===== src/rtl/spram_arb.sv =====
// Two-requester arbiter in front of one single-port RAM with byte write enables.
// Grant is combinational. A bounded burst counter stops one requester from starving the other.
module spram_arb #(
  parameter int unsigned RAM_AW    = 9,
  parameter int unsigned RAM_BS    = 16,
  parameter int unsigned RAM_WS    = 1,
  parameter int unsigned MAX_BURST = 4
) (
  input  logic                  usr_clk,
  input  logic                  usr_reset_n,
  input  logic                  req0_ce,
  input  logic [RAM_BS-1:0]     req0_we,
  input  logic [RAM_AW-1:0]     req0_a,
  input  logic [8*RAM_BS-1:0]   req0_d,
  output logic                  req0_gnt,
  output logic                  req0_qvalid,
  output logic [8*RAM_BS-1:0]   req0_q,
  input  logic                  req1_ce,
  input  logic [RAM_BS-1:0]     req1_we,
  input  logic [RAM_AW-1:0]     req1_a,
  input  logic [8*RAM_BS-1:0]   req1_d,
  output logic                  req1_gnt,
  output logic                  req1_qvalid,
  output logic [8*RAM_BS-1:0]   req1_q,
  output logic                  ram_cen,
  output logic [RAM_BS-1:0]     ram_wen,
  output logic [RAM_AW-1:0]     ram_a,
  output logic [8*RAM_BS-1:0]   ram_d,
  input  logic [8*RAM_BS-1:0]   ram_q
);

  localparam int unsigned CW = $clog2(MAX_BURST) + 1;

  typedef enum logic [1:0] {
    OWN_NONE = 2'd0,
    OWN_R0   = 2'd1,
    OWN_R1   = 2'd2
  } owner_t;

  if (RAM_WS < 1 || RAM_WS > 4) begin : g_bad_ws
    $error("spram_arb: RAM_WS must be in 1..4");
  end
  if (MAX_BURST < 1 || MAX_BURST > 16) begin : g_bad_burst
    $error("spram_arb: MAX_BURST must be in 1..16");
  end

  owner_t              r_owner;
  logic                r_last;
  logic [CW-1:0]       r_cnt;
  logic [RAM_WS-1:0]   r_pv;
  logic [RAM_WS-1:0]   r_pt;

  owner_t              w_owner_nxt;
  logic                w_last_nxt;
  logic [CW-1:0]       w_cnt_nxt;
  logic [CW-1:0]       w_cnt_inc;
  logic                w_cap;
  logic                w_gnt0;
  logic                w_gnt1;
  logic                w_rd_issue;

  // State register: arbitration state plus the {valid, owner} read-return pipeline.
  always_ff @(posedge usr_clk or negedge usr_reset_n) begin
    if (!usr_reset_n) begin
      r_owner <= OWN_NONE;
      r_last  <= 1'b1;
      r_cnt   <= '0;
      r_pv    <= '0;
      r_pt    <= '0;
    end else begin
      r_owner <= w_owner_nxt;
      r_last  <= w_last_nxt;
      r_cnt   <= w_cnt_nxt;
      for (int i = RAM_WS - 1; i > 0; i--) begin
        r_pv[i] <= r_pv[i-1];
        r_pt[i] <= r_pt[i-1];
      end
      r_pv[0] <= w_rd_issue;
      r_pt[0] <= w_gnt1;
    end
  end

  assign w_cap     = (r_cnt >= CW'(MAX_BURST));
  assign w_cnt_inc = w_cap ? r_cnt : r_cnt + CW'(1);

  // Next-state: pick the grant, then advance owner/last_served/burst count.
  always_comb begin
    w_gnt0      = 1'b0;
    w_gnt1      = 1'b0;
    w_owner_nxt = OWN_NONE;
    w_last_nxt  = r_last;
    w_cnt_nxt   = '0;
    if (req0_ce && req1_ce) begin
      unique case (r_owner)
        OWN_R0: begin
          w_gnt0 = !w_cap;
          w_gnt1 = w_cap;
        end
        OWN_R1: begin
          w_gnt1 = !w_cap;
          w_gnt0 = w_cap;
        end
        default: begin
          w_gnt0 = r_last;
          w_gnt1 = !r_last;
        end
      endcase
    end else begin
      w_gnt0 = req0_ce;
      w_gnt1 = req1_ce;
    end
    if (w_gnt0) begin
      w_owner_nxt = OWN_R0;
      w_last_nxt  = 1'b0;
      w_cnt_nxt   = (r_owner == OWN_R0) ? w_cnt_inc : CW'(1);
    end else if (w_gnt1) begin
      w_owner_nxt = OWN_R1;
      w_last_nxt  = 1'b1;
      w_cnt_nxt   = (r_owner == OWN_R1) ? w_cnt_inc : CW'(1);
    end
  end

  // Outputs: steer the granted requester onto the RAM port; idle port shows req0 values.
  always_comb begin
    req0_gnt   = w_gnt0;
    req1_gnt   = w_gnt1;
    ram_cen    = !(w_gnt0 || w_gnt1);
    ram_wen    = '1;
    ram_a      = req0_a;
    ram_d      = req0_d;
    w_rd_issue = 1'b0;
    if (w_gnt1) begin
      ram_a      = req1_a;
      ram_d      = req1_d;
      ram_wen    = ~req1_we;
      w_rd_issue = ~|req1_we;
    end else if (w_gnt0) begin
      ram_wen    = ~req0_we;
      w_rd_issue = ~|req0_we;
    end
  end

  assign req0_qvalid = r_pv[RAM_WS-1] && !r_pt[RAM_WS-1];
  assign req1_qvalid = r_pv[RAM_WS-1] &&  r_pt[RAM_WS-1];
  assign req0_q      = ram_q;
  assign req1_q      = ram_q;

endmodule


===== config.mk =====
export PLATFORM = asap7
export DESIGN_NAME = spram_arb
export DESIGN_NICKNAME = d
export VERILOG_FILES = /design/src/rtl/spram_arb.sv
export SDC_FILE = /design/constraint.sdc
export NUM_CORES = 1
export LEC_CHECK = 0
export ABC_AREA = 1
export BUFFER_PORTS_ARGS = -buffer_cell BUFx4_ASAP7_75t_R
export CORE_AREA = 1.5 1.5 27.4 27.6
export CORNER = BC
export CTS_BUF_LIST = BUFx4_ASAP7_75t_R
export DETAILED_ROUTE_END_ITERATION = 16
export DIE_AREA = 0 0 28.9 29.1
export HOLD_SLACK_MARGIN = 8.0
export SYNTH_ARGS = -nofsm -noshare
export SYNTH_HDL_FRONTEND = slang
export SYNTH_SLANG_ARGS = --single-unit

===== constraint.sdc =====
# times in ps, capacitances in fF
create_clock -name usr_clk -period 230 [get_ports usr_clk]
set_clock_uncertainty 15 [all_clocks]
set_input_delay 0 -clock usr_clk [delete_from_list [all_inputs] [get_ports usr_clk]]
set_output_delay 0 -clock usr_clk [all_outputs]
set_load 2 [all_outputs]

==> report_table.html, run 1 <==
<table>
<tr><th>Metric</th><th>Value</th></tr>
<tr><th colspan="2">Synthesis</th></tr>
<tr><td>Combined area of all synthesized cells</td><td>87.3 um^2</td></tr>
<tr><td>Post-synthesis register bit count</td><td>7</td></tr>
<tr><td>Count of yosys warnings during synthesis</td><td>1</td></tr>
<tr><td>Fraction of the mapped netlist area in compound gates</td><td>0.221</td></tr>
<tr><td>Basic-gate share of the synthesized area counting and, or, nand and nor cells</td><td>0.448</td></tr>
<tr><td>Average size of a mapped cell</td><td>0.0982 um^2</td></tr>
<tr><td>Seq/Total Area, Yosys</td><td>0.0304</td></tr>
<tr><td>XOR/XNOR share of the synthesized area</td><td>0.00367</td></tr>
<tr><td>Share of synthesized cell area in full adder, half adder and majority cells</td><td>0</td></tr>
<tr><td>Number of library cell types mapped by synthesis</td><td>19</td></tr>
<tr><td>Synthesized instance count</td><td>889</td></tr>
<tr><td>Main combinational cell family by area after synthesis</td><td>simple AND/OR/NAND/NOR gates</td></tr>
<tr><th colspan="2">Cells and area</th></tr>
<tr><td>Design area</td><td>155 um^2</td></tr>
<tr><td>Post-layout util</td><td>0.232</td></tr>
<tr><td>Fraction of layout instances using a drive strength above 1</td><td>0.680</td></tr>
<tr><td>Synthesis-to-layout area growth</td><td>77.9%</td></tr>
<tr><td>Layout net count</td><td>1,860</td></tr>
<tr><td>Antenna diode instance count</td><td>0</td></tr>
<tr><th colspan="2">STA</th></tr>
<tr><td>Number of hold violations in the final report</td><td>0</td></tr>
<tr><td>Slew @ Worst Pin</td><td>95.2 ps</td></tr>
<tr><td>Unrepaired setup endpoints after global routing</td><td>true</td></tr>
<tr><td>Count of pins over their slew limit</td><td>0</td></tr>
<tr><td>Peak clock frequency supported by timing</td><td>3640 MHz</td></tr>
<tr><td>Setup WS post-layout</td><td>-44.7 ps</td></tr>
<tr><td>Final Cycle Share</td><td>1.19</td></tr>
<tr><td>Final-layout worst hold slack</td><td>9.28 ps</td></tr>
<tr><td>Headroom to the max-slew limit</td><td>0.703</td></tr>
<tr><td>Final critical path time including I/O delays and setup</td><td>275 ps</td></tr>
<tr><td>Final setup vio count</td><td>156</td></tr>
<tr><th colspan="2">Job</th></tr>
<tr><td>Number of max-cap violations</td><td>0</td></tr>
<tr><th colspan="2">Placement</th></tr>
<tr><td>Gpl congestion</td><td>0.570</td></tr>
<tr><td>Placed instance area</td><td>124 um^2</td></tr>
<tr><td>Port Buffer Count</td><td>467</td></tr>
<tr><td>DP Wirelength</td><td>3460 um</td></tr>
<tr><th colspan="2">Drt</th></tr>
<tr><td>Post-detailed-route wirelength per cell</td><td>2.75 um</td></tr>
<tr><td>Iteration count of the initial detailed-routing pass</td><td>3</td></tr>
<tr><td>Number of vias per cell after detailed routing</td><td>5.86</td></tr>
<tr><td>Total wirelength of the detailed-routed design</td><td>4570 um</td></tr>
<tr><td>Number of remaining DRC errors</td><td>0</td></tr>
<tr><td>Remaining number of nets flagged by the antenna check after routing</td><td>0</td></tr>
<tr><td>Number of DRC violations after detailed-routing iteration 0</td><td>73</td></tr>
<tr><td>Routed vias</td><td>9,741</td></tr>
<tr><th colspan="2">Die</th></tr>
<tr><td>Initial Utilization</td><td>0.130</td></tr>
<tr><td>Number of placement rows</td><td>96</td></tr>
<tr><td>Die Wd</td><td>28.9 um</td></tr>
<tr><td>Die footprint</td><td>841 um^2</td></tr>
<tr><td>I/O Pins</td><td>852</td></tr>
<tr><td>Die span in y</td><td>29.1 um</td></tr>
<tr><td>Placeable core region</td><td>670 um^2</td></tr>
<tr><th colspan="2">Worst setup path</th></tr>
<tr><td>Type of element capturing the critical path</td><td>output pin</td></tr>
<tr><td>Maximum fanout encountered on the critical timing path</td><td>8</td></tr>
<tr><td>Worst reg-to-reg setup slack</td><td>-12 ps</td></tr>
<tr><td>WP data required</td><td>215 ps</td></tr>
<tr><td>Startpoint kind of the worst setup timing path</td><td>flop</td></tr>
<tr><td>Type of the worst setup path</td><td>flop to output pin</td></tr>
<tr><td>Worst path arrival time</td><td>260 ps</td></tr>
<tr><th colspan="2">Power</th></tr>
<tr><td>Worst IR drop on VDD</td><td>2370 uV</td></tr>
<tr><td>Total leakage power</td><td>109 nW</td></tr>
<tr><td>Pwr/cell area</td><td>10,200 mW/mm^2</td></tr>
<tr><td>Post-route total power</td><td>0.00158 W</td></tr>
<tr><th colspan="2">Clock tree</th></tr>
<tr><td>Number of clock sinks</td><td>7</td></tr>
<tr><td>Clock Pin Slew Worst Setup and Hold Paths</td><td>10 ps</td></tr>
<tr><td>Number of levels in the clock H-tree</td><td>1</td></tr>
<tr><td>Maximum count of clock buffers along a single path</td><td>2</td></tr>
<tr><td>TritonCTS clock tree</td><td>built</td></tr>
<tr><td>CTS Root Buffer Type</td><td>BUFx4_ASAP7_75t_R</td></tr>
<tr><td>Worst-skew pair later-pin latency</td><td>34 ps</td></tr>
<tr><td>Number of buffers created by CTS</td><td>3</td></tr>
<tr><th colspan="2">Global route</th></tr>
<tr><td>Remaining Overflow, GRT</td><td>0</td></tr>
<tr><td>GR Util M3</td><td>0.105</td></tr>
<tr><td>Largest net degree at the start of global routing</td><td>34</td></tr>
<tr><td>Wire length of the first global-routing pass</td><td>6290 um</td></tr>
<tr><td>GR Layer Usage M4</td><td>0.0441</td></tr>
<tr><td>Gr usage total</td><td>0.0603</td></tr>
<tr><td>Most congested layer reported by global routing</td><td>M2</td></tr>
<tr><td>Via count of the first global-routing pass</td><td>9,706</td></tr>
<tr><td>Grt M2 use</td><td>0.114</td></tr>
<tr><th colspan="2">Outcome</th></tr>
<tr><td>Result of the run</td><td>finished with violations</td></tr>
<tr><td>Failing checks</td><td>setup timing</td></tr>
<tr><th colspan="2">Min path</th></tr>
<tr><td>Hold Crit Class</td><td>input pin to asynchronous set/reset pin</td></tr>
</table>
-- cells in the mapped netlist --
cell	instances	area [um^2]
BUFx12f_ASAP7_75t_R	10	2.62
AO21x1_ASAP7_75t_R	2	0.175
BUFx4f_ASAP7_75t_R	3	0.350
BUFx6f_ASAP7_75t_R	1	0.146
INVx1_ASAP7_75t_R	25	1.09
TIEHIx1_ASAP7_75t_R	1	0.0437
NAND3x1_ASAP7_75t_R	3	0.481
NAND2x1_ASAP7_75t_R	241	21.1
NAND2x2_ASAP7_75t_R	101	14.7
BUFx3_ASAP7_75t_R	2	0.175
XOR2x2_ASAP7_75t_R	2	0.321
DFFASRHQNx1_ASAP7_75t_R	7	2.65
AOI21x1_ASAP7_75t_R	2	0.233
BUFx2_ASAP7_75t_R	294	21.4
INVx3_ASAP7_75t_R	1	0.0729
OAI22x1_ASAP7_75t_R	1	0.146
AND2x2_ASAP7_75t_R	5	0.437
NOR2x1_ASAP7_75t_R	27	2.36
OAI21x1_ASAP7_75t_R	161	18.8
-- sequential cells by signal, summed over array words and instances (netlist names) --
name,flops
r_cnt,3
r_last,1
r_owner,2
r_pv,1
-- area by class of cell --
class                      count  area [um^2]
timing repair buffer         832         83.9
fill                        2789          515
clock buffer                   4        0.408
tap                          241         7.03
tie                            7        0.306
sequential                     7         2.65
multi-input combinational    545         59.9
inverter                      26         1.21
-- cell families after synthesis --
logic type	count (synthesis)
and+or+nand+nor	377
xor gates and xnor gates	2
AOI/OAI and AO/OA	166
other	1
buffers and inverters	336
DFF	7
-- report_power, final --
group	leakage (nW)	internal, W	switching (W)
sequential	0.777	0.0000412	0.00000460
clock	0.304	0.0000411	0.0000172
combinational	108	0.000779	0.000700
-- placed cells by master, fill, tap and decap left out --
cell type and instances:
BUFx4_ASAP7_75t_R 394, BUFx2_ASAP7_75t_R 272, NAND2x1_ASAP7_75t_R 222, OAI21x1_ASAP7_75t_R 161, NAND2x2_ASAP7_75t_R 120, BUFx4f_ASAP7_75t_R 82
BUFx12f_ASAP7_75t_R 31, BUFx3_ASAP7_75t_R 31, NOR2x1_ASAP7_75t_R 27, BUFx6f_ASAP7_75t_R 25, INVx1_ASAP7_75t_R 23, DFFASRHQNx1_ASAP7_75t_R 7
TIEHIx1_ASAP7_75t_R 7, AND2x2_ASAP7_75t_R 4, NAND3x1_ASAP7_75t_R 3, INVx3_ASAP7_75t_R 2, AO21x1_ASAP7_75t_R 2, AOI21x1_ASAP7_75t_R 2
XOR2x2_ASAP7_75t_R 2, INVx2_ASAP7_75t_R 1, AND2x4_ASAP7_75t_R 1, OAI22x1_ASAP7_75t_R 1, BUFx10_ASAP7_75t_R 1
-- critical path, stage by stage, from the launching register on --
cell                     delay [ps]
DFFASRHQNx1_ASAP7_75t_R          51
BUFx3_ASAP7_75t_R                21
NAND2x2_ASAP7_75t_R              10
NOR2x1_ASAP7_75t_R               10
NOR2x1_ASAP7_75t_R               12
AOI21x1_ASAP7_75t_R              16
BUFx6f_ASAP7_75t_R               22
BUFx6f_ASAP7_75t_R               18
BUFx12f_ASAP7_75t_R              14
NAND2x2_ASAP7_75t_R              14
NAND2x1_ASAP7_75t_R               8
BUFx4f_ASAP7_75t_R               14
-- routing by layer --
layer,vias to the layer above,routed length (um)
M1,3556,-
M2,4528,1390
M3,1040,1830
M4,584,798
M5,23,501
M6,10,48
M7,-,0
-- repair_timing --
item	CTS	global route
hold buffers	272	0
pin swaps	11	43
gates resized for setup	106	94
endpoints found under the hold margin	269	0
cloned	7	7
endpoints found under the setup margin	154	157
setup buffers	8	22
-- final timing paths --
path,from,cells after the start,endpoint
setup reg to reg,r_owner[1],12,r_cnt[1]
hold reg to reg,r_last,1,r_last
hold / removal,usr_reset_n,6,r_cnt[2]
setup / recovery,r_owner[1],11,ram_d[3]
max in group asynchronous,usr_reset_n,6,r_last
min in group usr_clk,req1_we[10],7,r_pv
-- through the flow --
step	TNS [ps]	cells	setup slack, ps
2_1_floorplan	0	895	14.8
3_3_place_gp	-3.44	1345	-1.35
3_5_place_dp	-5.05	1345	-3.64
4_1_cts	-4712	1636	-35.7
5_1_grt	-6704	1662	-53.4
6_report	-5033	1662	-44.7
Power figures use the tool's default switching activity.
==> inputs of run 2 (changes only) <==
Settings changed: GPL_TIMING_DRIVEN from default to 0.
==> report_table.html, run 2 (synthesized netlist as in run 1, its figures left out) <==
<table>
<tr><th>Metric</th><th>Value</th></tr>
<tr><th colspan="2">Power</th></tr>
<tr><td>Total leakage power</td><td>132 nW</td></tr>
<tr><td>Total net switching power</td><td>0.000774 W</td></tr>
<tr><td>Pwr/cell area</td><td>9600 mW/mm^2</td></tr>
<tr><td>Sw frac</td><td>0.434</td></tr>
<tr><td>Relative contribution of sequential cells to total power</td><td>0.025</td></tr>
<tr><td>Combinational share of power</td><td>0.941</td></tr>
<tr><td>Worst IR drop on VDD</td><td>2530 uV</td></tr>
<tr><td>Power Internal</td><td>0.00101 W</td></tr>
<tr><td>Clk pwr share</td><td>0.034</td></tr>
<tr><th colspan="2">STA</th></tr>
<tr><td>Number of hold violations in the final report</td><td>0</td></tr>
<tr><td>Count of pins over their slew limit</td><td>0</td></tr>
<tr><td>Setup WS post-layout</td><td>-40.2 ps</td></tr>
<tr><td>Final setup vio count</td><td>155</td></tr>
<tr><td>Unrepaired setup endpoints after global routing</td><td>true</td></tr>
<tr><td>Peak clock frequency supported by timing</td><td>3700 MHz</td></tr>
<tr><td>Headroom to the max-slew limit</td><td>0.817</td></tr>
<tr><td>Slew @ Worst Pin</td><td>58.7 ps</td></tr>
<tr><td>Final critical path time including I/O delays and setup</td><td>270 ps</td></tr>
<tr><td>Final Cycle Share</td><td>1.17</td></tr>
<tr><th colspan="2">Worst setup path</th></tr>
<tr><td>Worst path bufs/invs</td><td>6</td></tr>
<tr><td>Type of element capturing the critical path</td><td>output pin</td></tr>
<tr><td>Cell-by-cell trace of the critical path</td><td>BUFx6f &gt; INVx5 &gt; NAND2x2 &gt; OAI21x1 &gt; NOR2x1 &gt; AOI21x1 &gt; BUFx10 &gt; BUFx12f &gt; BUFx12f &gt; NAND2x2 &gt; NAND2x1 &gt; BUFx4f</td></tr>
<tr><td>Worst path arrival time</td><td>255 ps</td></tr>
<tr><td>Worst stage delay on the critical path</td><td>42 ps</td></tr>
<tr><td>WP data required</td><td>215 ps</td></tr>
<tr><td>Top cell family by delay on the critical path</td><td>buffers and inverters</td></tr>
<tr><td>Maximum fanout encountered on the critical timing path</td><td>6</td></tr>
<tr><td>Type of the worst setup path</td><td>flop to output pin</td></tr>
<tr><td>Critical-path cell with the highest stage delay</td><td>DFFASRHQNx1_ASAP7_75t_R</td></tr>
<tr><td>Startpoint kind of the worst setup timing path</td><td>flop</td></tr>
<tr><th colspan="2">Clock tree</th></tr>
<tr><td>CTS Root Buffer Type</td><td>BUFx4_ASAP7_75t_R</td></tr>
<tr><td>Number of clock sinks</td><td>7</td></tr>
<tr><td>Number of buffers created by CTS</td><td>3</td></tr>
<tr><td>TritonCTS clock tree</td><td>built</td></tr>
<tr><td>Worst-skew pair later-pin latency</td><td>35 ps</td></tr>
<tr><td>Clock Pin Slew Worst Setup and Hold Paths</td><td>10 ps</td></tr>
<tr><td>Maximum count of clock buffers along a single path</td><td>2</td></tr>
<tr><td>Number of levels in the clock H-tree</td><td>1</td></tr>
<tr><th colspan="2">Placement</th></tr>
<tr><td>Placed instance area</td><td>168 um^2</td></tr>
<tr><td>Port Buffer Count</td><td>723</td></tr>
<tr><td>Gpl congestion</td><td>0.574</td></tr>
<tr><td>DP Wirelength</td><td>4750 um</td></tr>
<tr><th colspan="2">Cells and area</th></tr>
<tr><td>Design area</td><td>186 um^2</td></tr>
<tr><td>Most used cells in the layout excluding fill and tap cells</td><td>BUFx4_ASAP7_75t_R (582), BUFx2_ASAP7_75t_R (290), NAND2x1_ASAP7_75t_R (183)</td></tr>
<tr><td>Largest registers ranked by flip-flop count</td><td>r_cnt: 3 flops, r_owner: 2 flops</td></tr>
<tr><td>Most common cell after layout, fill and taps aside</td><td>BUFx4_ASAP7_75t_R</td></tr>
<tr><td>Max reg flops</td><td>3</td></tr>
<tr><td>Layout net count</td><td>2,118</td></tr>
<tr><td>Post-layout util</td><td>0.277</td></tr>
<tr><td>Synthesis-to-layout area growth</td><td>113%</td></tr>
<tr><td>Register containing the most flip-flops in the final layout</td><td>r_cnt</td></tr>
<tr><td>Multi-input combinational cell area</td><td>62.1 um^2</td></tr>
<tr><td>Fraction of layout instances using a drive strength above 1</td><td>0.751</td></tr>
<tr><td>Antenna diode instance count</td><td>0</td></tr>
<tr><td>Footprint of the flip-flops and latches</td><td>2.65 um^2</td></tr>
<tr><td>Layout filler cell count</td><td>2,944</td></tr>
<tr><th colspan="2">Drt</th></tr>
<tr><td>Remaining number of nets flagged by the antenna check after routing</td><td>0</td></tr>
<tr><td>Routed vias</td><td>10,769</td></tr>
<tr><td>Total wirelength of the detailed-routed design</td><td>5300 um</td></tr>
<tr><td>Number of remaining DRC errors</td><td>0</td></tr>
<tr><td>Iteration count of the initial detailed-routing pass</td><td>2</td></tr>
<tr><td>Post-detailed-route wirelength per cell</td><td>2.76 um</td></tr>
<tr><td>Number of vias per cell after detailed routing</td><td>5.61</td></tr>
<tr><td>Number of DRC violations after detailed-routing iteration 0</td><td>30</td></tr>
<tr><th colspan="2">Outcome</th></tr>
<tr><td>Failing checks</td><td>setup timing</td></tr>
<tr><td>Result of the run</td><td>finished with violations</td></tr>
<tr><th colspan="2">Die</th></tr>
<tr><td>Die span in y</td><td>29.1 um</td></tr>
<tr><td>I/O Pins</td><td>852</td></tr>
<tr><td>Die footprint</td><td>841 um^2</td></tr>
<tr><td>Die Wd</td><td>28.9 um</td></tr>
<tr><td>Placeable core region</td><td>670 um^2</td></tr>
<tr><td>Number of placement rows</td><td>96</td></tr>
<tr><td>Initial Utilization</td><td>0.130</td></tr>
<tr><th colspan="2">Global route</th></tr>
<tr><td>Via count of the first global-routing pass</td><td>10,845</td></tr>
<tr><td>Remaining Overflow, GRT</td><td>0</td></tr>
<tr><td>Wire length of the first global-routing pass</td><td>7350 um</td></tr>
<tr><td>Gr usage total</td><td>0.0717</td></tr>
<tr><td>Largest net degree at the start of global routing</td><td>11</td></tr>
<tr><th colspan="2">Min path</th></tr>
<tr><td>Hold Crit Class</td><td>input pin to asynchronous set/reset pin</td></tr>
<tr><th colspan="2">Job</th></tr>
<tr><td>Number of max-cap violations</td><td>0</td></tr>
</table>
## run 2: timing repair
action / in CTS / in global routing
hold buffers: 15 / 0
endpoints found under the setup margin: 154 / 158
gates resized for setup: 291 / 56
cloned: 14 / 2
setup buffers: 23 / 8
pin swaps: 101 / 63
hold endpoints to repair: 12 / 0
## run 2: layout make-up
cell class              instances  area share
multi-input cells             545       0.334
inverters                      26     0.00643
plain buffers                 307       0.141
clock buffers                   4     0.00220
repair buffers                783       0.462
flip-flops and latches          7      0.0143
well taps                     241      0.0378
tie cells                       7     0.00165
## run 2: worst register-to-register path: stages, from the launching register on
cell and delay (ps):
DFFASRHQNx1_ASAP7_75t_R 42, BUFx6f_ASAP7_75t_R 19, INVx5_ASAP7_75t_R 8, NAND2x2_ASAP7_75t_R 9
OAI21x1_ASAP7_75t_R 11, NOR2x1_ASAP7_75t_R 12, AOI21x1_ASAP7_75t_R 17, BUFx6f_ASAP7_75t_R 18
BUFx12f_ASAP7_75t_R 15, BUFx12f_ASAP7_75t_R 15, BUFx12f_ASAP7_75t_R 13, BUFx6f_ASAP7_75t_R 12
NAND2x2_ASAP7_75t_R 5, NAND2x1_ASAP7_75t_R 7
## run 2: power groups by stage
stage | logic (W) | clock network, W | registers (W)
after global placement | 0.00144 | 0 | 0.0000475
final | 0.00168 | 0.0000602 | 0.0000453
after CTS | 0.00166 | 0.0000600 | 0.0000451
after floorplan | 0.000732 | 0 | 0.0000471
after detailed placement | 0.00145 | 0 | 0.0000476
after global routing | 0.00174 | 0.0000629 | 0.0000455
## run 2: through the flow
stage / instances / setup TNS [ps] / power [W] / hold slack (ps) / setup slack [ps]
floorplan: 895 / 0 / 0.000779 / -40.8 / 14.8
global placement: 1859 / -4436 / 0.00149 / -9.95 / -48.4
detailed placement: 1859 / -3917 / 0.00149 / -9.98 / -47.4
CTS: 1914 / -4868 / 0.00177 / 9.28 / -41.9
global route: 1920 / -6355 / 0.00185 / 11.0 / -53.8
finish: 1920 / -4710 / 0.00178 / 8.84 / -40.2
## run 2: final timing paths
path                             start         end  slack, ps  depth (start not counted)
max reg2reg                 r_owner[1]    r_cnt[0]       -0.7                         13
max in group asynchronous  usr_reset_n      r_last        169                          6
min                        usr_reset_n    r_cnt[0]          9                          6
min in group usr_clk         ram_q[59]  req0_q[59]         12                          2
min reg2reg                     r_last      r_last         32                          1
max                         r_owner[1]   ram_d[71]        -40                         12
## run 2: layer usage
layer,share of wire,vias up,wire [um],GRT usage
M6,0,0,0,0
M4,0.17,576,920,0.0562
M5,0.14,2,743,0.0524
M3,0.38,1077,2020,0.121
M7,0,-,0,0
M2,0.30,5042,1620,0.129
M1,-,4072,-,-
